[config.mk]
export PLATFORM = asap7
export DESIGN_NAME = param_stack
export DESIGN_NICKNAME = d
export VERILOG_FILES = /design/src/rtl/stack_pkg.sv /design/src/rtl/stack_regfile.sv /design/src/rtl/param_stack.sv
export SDC_FILE = /design/constraint.sdc
export NUM_CORES = 1
export LEC_CHECK = 0
export CAP_MARGIN = 20
export CORE_MARGIN = 2.5
export CORE_UTILIZATION = 59
export CORNER = TC
export CTS_BUF_LIST = BUFx16f_ASAP7_75t_R
export DETAILED_ROUTE_END_ITERATION = 10
export DONT_BUFFER_PORTS = 1
export PLACE_DENSITY = 0.77
export SETUP_SLACK_MARGIN = 20.0
export SLEW_MARGIN = 20
export SYNTH_ARGS = -nofsm -noshare
export SYNTH_HDL_FRONTEND = slang
export SYNTH_SLANG_ARGS = --single-unit
[constraint.sdc]
# times in ps, capacitances in fF
create_clock -name clk -period 493 [get_ports clk]
set_clock_uncertainty 5 [all_clocks]
set_input_delay 73.95 -clock clk [delete_from_list [all_inputs] [get_ports clk]]
set_output_delay 73.95 -clock clk [all_outputs]
set_load 1 [all_outputs]
[src/rtl/stack_pkg.sv]
// stack_pkg: shared op encoding and helpers for the parametrised LIFO stack.
package stack_pkg;
  localparam logic [1:0] OP_NONE = 2'b00;
  localparam logic [1:0] OP_PUSH = 2'b01;
  localparam logic [1:0] OP_POP  = 2'b10;
  localparam logic [1:0] OP_REPL = 2'b11;
  function automatic int clog2(input int v);
    int r;
    r = 0;
    while ((1 << r) < v) r++;
    return r;
  endfunction
endpackage

[src/rtl/stack_regfile.sv]
// stack_regfile: unreset register array, one sync write port and one async read port.
module stack_regfile #(
  parameter int DATA_W = 8,
  parameter int DEPTH  = 16,
  parameter int AW     = $clog2(DEPTH)
) (
  input  logic              clk,
  input  logic              we,
  input  logic [AW-1:0]     waddr,
  input  logic [DATA_W-1:0] wdata,
  input  logic [AW-1:0]     raddr,
  output logic [DATA_W-1:0] rdata
);
  logic [DATA_W-1:0] r_mem [DEPTH];
  always_ff @(posedge clk)
    if (we) r_mem[waddr] <= wdata;
  assign rdata = r_mem[raddr];
endmodule

[src/rtl/param_stack.sv]
// param_stack: parametrised LIFO with show-ahead top, replace-on-push+pop,
// sticky overflow/underflow and a high-water-mark monitor.
module param_stack
  import stack_pkg::*;
#(
  parameter int DATA_W = 8,
  parameter int DEPTH  = 16,
  parameter int CNT_W  = clog2(DEPTH + 1)
) (
  input  logic              clk,
  input  logic              Reset,
  input  logic              push,
  input  logic              pop,
  input  logic              clr_err,
  input  logic [DATA_W-1:0] din,
  output logic [DATA_W-1:0] dout,
  output logic [CNT_W-1:0]  count,
  output logic              empty,
  output logic              full,
  output logic              overflow,
  output logic              underflow,
  output logic [CNT_W-1:0]  high_water
);
  localparam int AW = clog2(DEPTH);
  localparam logic [CNT_W-1:0] MAX = CNT_W'(DEPTH);
  logic [CNT_W-1:0]  r_count, r_hw, w_next;
  logic              r_ovf, r_udf;
  logic [1:0]        w_op;
  logic              w_full, w_empty, w_we, w_inc, w_dec;
  logic [AW-1:0]     w_waddr, w_raddr;
  logic [DATA_W-1:0] w_rdata;
  assign w_op    = {pop, push};
  assign w_full  = r_count == MAX;
  assign w_empty = r_count == '0;
  assign w_inc   = (w_op == OP_PUSH && !w_full) || (w_op == OP_REPL && w_empty);
  assign w_dec   = w_op == OP_POP && !w_empty;
  assign w_we    = (w_op == OP_PUSH && !w_full) || w_op == OP_REPL;
  assign w_next  = w_inc ? r_count + 1'b1 : w_dec ? r_count - 1'b1 : r_count;
  // Replace on a non-empty stack overwrites the top; otherwise write the next free slot.
  assign w_waddr = AW'((w_op == OP_REPL && !w_empty) ? r_count - 1'b1 : r_count);
  assign w_raddr = AW'(r_count - 1'b1);
  stack_regfile #(.DATA_W(DATA_W), .DEPTH(DEPTH), .AW(AW)) u_mem (
    .clk   (clk),
    .we    (w_we),
    .waddr (w_waddr),
    .wdata (din),
    .raddr (w_raddr),
    .rdata (w_rdata)
  );
  always_ff @(posedge clk or posedge Reset)
    if (Reset) begin
      r_count <= '0;
      r_hw    <= '0;
      r_ovf   <= 1'b0;
      r_udf   <= 1'b0;
    end else begin
      r_count <= w_next;
      r_ovf   <= (w_op == OP_PUSH && w_full) || (r_ovf && !clr_err);
      r_udf   <= (w_op == OP_POP && w_empty) || (r_udf && !clr_err);
      r_hw    <= (clr_err || w_next > r_hw) ? w_next : r_hw;
    end
  assign dout       = w_empty ? '0 : w_rdata;
  assign count      = r_count;
  assign empty      = w_empty;
  assign full       = w_full;
  assign overflow   = r_ovf;
  assign underflow  = r_udf;
  assign high_water = r_hw;
endmodule

==> impl_results.md, run 1 <==
- Number of CTS-inserted buffers: 17
- Worst IR Drop VDD: 4.63 mV
- Insertion delay of the later-clocked pin in the worst-skew pair: 59 ps
- Number of global-route vias before repair: 6165
- Total detailed-routing wirelength: 2120 µm
- Clk pin slew, worst setup/hold paths: 11 ps
- Post-CTS Hold Fix Bufs: 0
- Relative slew margins: 49.9%
- Setup repair after global routing missed its margin: true
- Core Box Area: 163 µm²
- Effective utilization at floorplan: 60.6%
- Final-layout setup total negative slack: 0 ps
- Most instantiated library cell after synthesis: AO21x1_ASAP7_75t_R
- Reg-to-reg endpoint: u_mem.r_mem[9][7]$_DFFE_PP_
- Area growth from synthesis to layout: 7.46%
- Dominant combinational cell family by area after synthesis: compound AO/OA/AOI/OAI gates
- Path category of the worst min-delay check: in -> async
- Main flop type after synthesis: DFFHQNx1_ASAP7_75t_R
- Total congestion overflow after global routing: 0
- Gp weighted congestion: 0.592
- Sink count of the clock tree: 140
- Design area: 106 µm²
- Number of cells in the design after placement: 806
- Count of state elements after synthesis: 140
- Register-to-Register Path Depth: 9
- Finish-stage setup viols: 0
- Cell area after placement: 99.2 µm²
- Clock H-tree levels: 4
- CP Data Required Time: 414 ps
- Proportion of netlist area held by the largest area contributor: 37.8%
- Die area: 322 µm²
- Fraction of final layout cells sized beyond drive strength 1: 27.7%
- Power density of the placed cells: 19800 nW/µm²
- Root Buffer: BUFx16f_ASAP7_75t_R
- Hpwl dp: 1460 µm
- Fin. Hold Viols: 0
- Post-synthesis instance total: 742
- CP endpoint kind: primary output
- Fin crit period: 465 ps
- Type of element launching the critical path: flip-flop
- Antenna Cells: 0
- Row count: 47
- Unique masters post-synth: 38
- Run status: finished clean
- Synthesized-area fraction occupied by ao, oa, aoi and oai cells: 29.2%
- Share of synthesized cell area in full adder, half adder and majority cells: 0.133%
- ANT nets after route: 0
- Total Power: 0.00211 W
- All-layer global routing usage: 7.93%
- Post-synthesis average cell area: 0.133 µm²
- Most instantiated cells after synthesis: AO21x1_ASAP7_75t_R (138), DFFHQNx1_ASAP7_75t_R (128), NOR2x1_ASAP7_75t_R (94)
- Maxcap violations: 0
- Fraction of registers with async set or reset after synthesis: 8.57%
- Pin count of the biggest net entering global routing: 34
- Setup slack of the worst register-to-register path: 74 ps
- Wire length of the first global-routing pass: 3240 µm
- Final net count: 747
- Total count of max-transition violations in the final report: 0
- Area share of xor/xnor cells in the synthesized design: 0.649%
- Clock tree from TritonCTS: built
- Worst EP arrival: 386 ps
- Max Root-Sink Buffers: 2
- Least-Margin Pin Slew: 160 ps
- Basic-gate share of the synthesized area counting and, or, nand and nor cells: 22.4%
- DRC Markers: 0
- Yosys warnings: 1
- Wirelength per Cell: 2.52 µm
- Die boundary height: 17.9 µm
- Count of vias placed by the detailed router: 6695
- Drt pass-1 iters: 4
- Initial drt markers: 117
- Post-Syn Area: 98.9 µm²
- Static leakage power: 84.3 nW
- Sequential fraction of the synthesis area: 42.4%
- FF-to-FF Start: count[0]$_DFF_PP0_
- Via density per instance: 7.97
- Die Span X: 17.9 µm
- Final cell count without fillers: 840
- Maximum clock frequency: 2150 MHz
- Post-route fraction of the period consumed by the critical path: 94.4%
- Critical setup path kind: reg -> out
- Main area contributors after synthesis: DFFHQNx1_ASAP7_75t_R (38%), AO21x1_ASAP7_75t_R (12%), NOR2x1_ASAP7_75t_R (8.3%)
- Buffers on Ports: 0
- Maximum fanout along the worst path: 33
- Cell taking the most area after synthesis: DFFHQNx1_ASAP7_75t_R
- I/O pin count: 35
- Share of the core filled with cells: 65.1%
[report_power, final]
group	internal, W	total (W)	switching [W]	leakage, nW
Combinational	0.000504	0.000929	0.000425	42.9
Clock	0.000258	0.000412	0.000154	10.2
Sequential	0.000645	0.000766	0.000121	31.2
[what timing repair did]
item | CTS | global route
resized for setup | 0 | 2
setup buffers | 3 | 0
endpoints found under the setup margin | 3 | 3
[layout make-up]
cell class / count / area, µm²
Fill cell: 802 / 56.9
Multi-Input combinational cell: 525 / 51.9
Sequential cell: 140 / 41.9
Clock buffer: 18 / 5.77
Tap cell: 94 / 2.74
Timing Repair Buffer: 16 / 1.49
Inverter: 22 / 0.962
Clock inverter: 13 / 0.933
Tie cell: 12 / 0.525
[kinds of logic (layout without fill, tap and decap cells)]
group	Yosys count	in the layout
AND/OR/NAND/NOR	245	245
other	1	12
flip-flops	140	140
adder cells (fa/ha/maj)	1	1
XOR/XNOR	4	4
buffers and inverters	76	69
AO/OA/AOI/OAI	275	275
[worst max path at each step]
stage,depth (start not counted),startpoint,end
finish,8,count[0]$_DFF_PP0_,dout[0]
global route,8,count[0]$_DFF_PP0_,dout[7]
CTS,8,count[0]$_DFF_PP0_,dout[4]
detailed placement,8,count[1]$_DFF_PP0_,dout[5]
global placement,8,count[1]$_DFF_PP0_,dout[5]
floorplan,9,count[0]$_DFF_PP0_,dout[4]
[sequential cells by signal, summed over array words and instances (netlist names)]
name	count
count	5
high_water	5
overflow	1
u_mem.r_mem	128
underflow	1
[per-layer routing]
metal / vias up / routed length (µm) / global-route usage [%]
M7: - / 0 / 0
M6: 0 / 0 / 0
M5: 0 / 62 / 2.28
M4: 47 / 289 / 3.94
M3: 451 / 1030 / 15.8
M2: 3638 / 733 / 16.6
M1: 2559 / - / -
[through the flow]
| stage | setup WS [ps] | hold slack [ps] |
|---|---|---|
| floorplan | 100 | 50.0 |
| global placement | 80.2 | 51.7 |
| detailed placement | 76.5 | 52.2 |
| CTS | 27.7 | 13.9 |
| global route | 18.4 | 14.3 |
| finish | 27.8 | 15.9 |
[cell usage in the layout (no fill, tap or decap), types with 2 or more instances in the layout]
cell | Yosys | layout
AO21x1_ASAP7_75t_R | 138 | 138
DFFHQNx1_ASAP7_75t_R | 128 | 128
NOR2x1_ASAP7_75t_R | 94 | 94
OA21x2_ASAP7_75t_R | 59 | 59
NAND2x1_ASAP7_75t_R | 59 | 58
AND2x2_ASAP7_75t_R | 46 | 46
INVx1_ASAP7_75t_R | 22 | 23
OA211x2_ASAP7_75t_R | 20 | 20
BUFx16f_ASAP7_75t_R | 0 | 18
OR3x1_ASAP7_75t_R | 15 | 15
OA22x2_ASAP7_75t_R | 15 | 15
BUFx3_ASAP7_75t_R | 1 | 14
OR4x1_ASAP7_75t_R | 12 | 12
DFFASRHQNx1_ASAP7_75t_R | 12 | 12
TIEHIx1_ASAP7_75t_R | 1 | 12
AOI21x1_ASAP7_75t_R | 11 | 11
AND3x1_ASAP7_75t_R | 9 | 9
AO221x1_ASAP7_75t_R | 7 | 7
OA222x2_ASAP7_75t_R | 6 | 6
AO22x1_ASAP7_75t_R | 5 | 5
INVx2_ASAP7_75t_R | 0 | 5
INVx3_ASAP7_75t_R | 0 | 5
XNOR2x2_ASAP7_75t_R | 4 | 4
AND4x1_ASAP7_75t_R | 3 | 3
AO32x1_ASAP7_75t_R | 3 | 3
OAI21x1_ASAP7_75t_R | 3 | 3
AO31x2_ASAP7_75t_R | 2 | 2
NAND3x1_ASAP7_75t_R | 2 | 2
OAI22x1_ASAP7_75t_R | 2 | 2
INVx6_ASAP7_75t_R | 0 | 2
[critical path, cell delays in order (launching register included)]
cell and delay [ps]:
DFFASRHQNx1_ASAP7_75t_R 57, BUFx6f_ASAP7_75t_R 35, INVx1_ASAP7_75t_R 31, BUFx4f_ASAP7_75t_R 38, AND2x2_ASAP7_75t_R 39, AO221x1_ASAP7_75t_R 34, AND2x2_ASAP7_75t_R 20, OA33x2_ASAP7_75t_R 40
AOI21x1_ASAP7_75t_R 17
No activity file was read; power rests on OpenSTA's default activity.
==> inputs of run 2 (changes only) <==
CORE_MARGIN = default   (was 2.5)
CTS_BUF_LIST = default   (was BUFx16f_ASAP7_75t_R)
==> run 2 against run 1 <==
Against the previous run: routed wire length decreased by 2.0%; combinational power increased by 2%; clock power increased by 4%; power increased by 1.6%; final cell count increased by 1.8%; non-clock buffer count increased by 14; final area increased by 1.6%; sequential power about the same; critical path depth unchanged; highest routed layer unchanged; worst setup slack improved by 1.9 ps; via count increased by 2.7%; die area decreased by 31%.
==> impl_results.md, run 2 (synthesis results as in run 1) <==
- Final cell count without fillers: 855 (was 840)
- Wirelength per Cell: 2.43 µm (was 2.52 µm)
- Number of cells in the design after placement: 804 (was 806)
- Wire length of the first global-routing pass: 3210 µm (was 3240 µm)
- CP Data Required Time: 414 ps (about the same)
- Pin count of the biggest net entering global routing: 34 (unchanged)
- Busiest layer in global routing: M2 (unchanged)
- FF-to-FF Start: count[1]$_DFF_PP0_ (was count[0]$_DFF_PP0_)
- Count of vias placed by the detailed router: 6875 (was 6695)
- Hpwl dp: 1420 µm (was 1460 µm)
- Effective utilization at floorplan: 60.4% (was 60.6%)
- Startpoint of the worst setup timing path: count[0]$_DFF_PP0_ (unchanged)
- Final net count: 761 (was 747)
- I/O pin count: 35 (unchanged)
- Area of the multi-input gates: 52.1 µm² (was 51.9 µm²)
- Root Buffer: BUFx4_ASAP7_75t_R (was BUFx16f_ASAP7_75t_R)
- Clk pin slew, worst setup/hold paths: 15 ps (was 11 ps)
- Initial drt markers: 180 (was 117)
- Commonest cells after routing, fill and taps aside: AO21x1_ASAP7_75t_R (138), DFFHQNx1_ASAP7_75t_R (128), NOR2x1_ASAP7_75t_R (94) (unchanged)
- Clock tree from TritonCTS: built (unchanged)
- Worst EP arrival: 384 ps (was 386 ps)
- Fin crit period: 463 ps (was 465 ps)
- Hold Worst Slack: 8.43 ps (was 15.9 ps)
- Worst Slack Setup Final: 29.7 ps (was 27.8 ps)
- Die Span X: 14.9 µm (was 17.9 µm)
- Die boundary height: 14.9 µm (was 17.9 µm)
- DRC Markers: 0 (unchanged)
- Path category of the worst min-delay check: in -> async (unchanged)
- Insertion delay of the later-clocked pin in the worst-skew pair: 83 ps (was 59 ps)
- Row count: 47 (unchanged)
- Die area: 223 µm² (was 322 µm²)
- Buffers on Ports: 0 (unchanged)
- CP endpoint kind: primary output (unchanged)
- Total of fill cells in the finished design: 769 (was 802)
- Drt pass-1 iters: 4 (unchanged)
- Largest Register: u_mem.r_mem (unchanged)
- Final-layout setup total negative slack: 0 ps (unchanged)
- Fraction of final layout cells sized beyond drive strength 1: 29.6% (was 27.7%)
- Sink count of the clock tree: 140 (unchanged)
- Total detailed-routing wirelength: 2080 µm (was 2120 µm)
- Fin. Hold Viols: 0 (unchanged)
- Worst IR Drop VDD: 4.38 mV (was 4.63 mV)
- Via density per instance: 8.04 (was 7.97)
- M4 Usage GRT: 3.58% (was 3.94%)
- Core Box Area: 164 µm² (was 163 µm²)
- Area growth from synthesis to layout: 9.20% (was 7.46%)
- Finish-stage setup viols: 0 (unchanged)
- Maxcap violations: 0 (unchanged)
- Total congestion overflow after global routing: 0 (unchanged)
- Sequential Area: 41.9 µm² (unchanged)
- Total count of max-transition violations in the final report: 0 (unchanged)
- Power density of the placed cells: 19800 nW/µm² (about the same)
- All-layer global routing usage: 11.4% (was 7.93%)
- Setup repair after global routing missed its margin: false (was true)
- Maximum fanout along the worst path: 33 (unchanged)
- Relative slew margins: 50.4% (was 49.9%)
- Setup WS pre-CTS: 78.6 ps (was 76.5 ps)
- Clock H-tree levels: 4 (unchanged)
- Critical setup path kind: reg -> out (unchanged)
- Number of CTS-inserted buffers: 17 (unchanged)
- Static leakage power: 86.5 nW (was 84.3 nW)
- Number of flip-flops in the largest register: 128 (unchanged)
- Run status: finished clean (unchanged)
- Maximum clock frequency: 2160 MHz (was 2150 MHz)
- Leading cell type in the layout, fill and taps excluded: AO21x1_ASAP7_75t_R (unchanged)
- Antenna Cells: 0 (unchanged)
- Type of element launching the critical path: flip-flop (unchanged)
- GR Layer Usage M2: 25.9% (was 16.6%)
- M3 Resource Use GR: 23.1% (was 15.8%)
- Number of global-route vias before repair: 6211 (was 6165)
- Max Root-Sink Buffers: 2 (unchanged)
- Share of the core filled with cells: 65.9% (was 65.1%)
- Post-route fraction of the period consumed by the critical path: 94.0% (was 94.4%)
- ANT nets after route: 0 (unchanged)
- Least-Margin Pin Slew: 159 ps (was 160 ps)
- Gp weighted congestion: 0.604 (was 0.592)
run 2: changes by cell type in the layout (fill, tap and decap cells not counted), moves of 3 or more:
cell,previous run,this run
BUFx10_ASAP7_75t_R,0,22
BUFx16f_ASAP7_75t_R,18,0
BUFx2_ASAP7_75t_R,0,13
BUFx24_ASAP7_75t_R,0,5
INVx2_ASAP7_75t_R,5,1
INVx3_ASAP7_75t_R,5,2
run 2: metrics by stage:
step	cell area (µm²)	total power [W]
2_1_floorplan	99.3	0.00159
3_5_place_dp	98.9	0.00168
5_1_grt	108	0.00220
6_report	108	0.00214
3_3_place_gp	98.9	0.00167
4_1_cts	107	0.00213
run 2: metal layers:
metal  routed length (µm)  up-vias
M7                      0        -
M5                     41        0
M6                      0        0
M3                   1020      503
M2                    764     3739
M1                      -     2588
M4                    250       45
run 2: repair_timing:
action                                  4_1_cts  5_1_grt
hold endpoints to repair                    141        1
hold buffers                                 11        1
setup buffers                                 4        3
endpoints found under the setup margin        8        7
pin swaps                                     0        1
resized for setup                            10        8
run 2: worst max-delay path: stages, from the launching register on:
cell and delay, ps:
DFFASRHQNx1_ASAP7_75t_R 59, BUFx10_ASAP7_75t_R 34, INVx2_ASAP7_75t_R 19, BUFx6f_ASAP7_75t_R 28
AND2x2_ASAP7_75t_R 35, AO221x1_ASAP7_75t_R 33, AND2x2_ASAP7_75t_R 20, OA33x2_ASAP7_75t_R 40
AOI21x1_ASAP7_75t_R 17
run 2: report_power, final:
| group | total [W] | switching [W] | internal [W] |
|---|---|---|---|
| clock | 0.000429 | 0.000134 | 0.000295 |
| sequential | 0.000766 | 0.000124 | 0.000642 |
| combinational | 0.000945 | 0.000431 | 0.000514 |
run 2: cell type report:
type / instances / share of cell area, %
clock inverters: 2 / 0.135
tie cells: 12 / 0.486
inverters: 22 / 0.905
clock buffers: 30 / 6.36
well taps: 94 / 2.54
multi-input cells: 525 / 48.3
flip-flops and latches: 140 / 38.8
repair buffers: 30 / 2.51
run 2: path summary, 6_finish.rpt:
| path | endpoint | slack, ps | depth (start not counted) |
|---|---|---|---|
| worst max-delay path | dout[0] | 30 | 8 |
| min in group clk | overflow$_DFF_PP0_ | 15 | 2 |
| max in group asynchronous | underflow$_DFF_PP0_ | 446 | 2 |
| worst max register to register | u_mem.r_mem[15][0]$_DFFE_PP_ | 67 | 9 |
| worst min register to register | high_water[1]$_DFFE_PP0P_ | 52 | 1 |
| worst min-delay path | high_water[4]$_DFFE_PP0P_ | 8 | 2 |
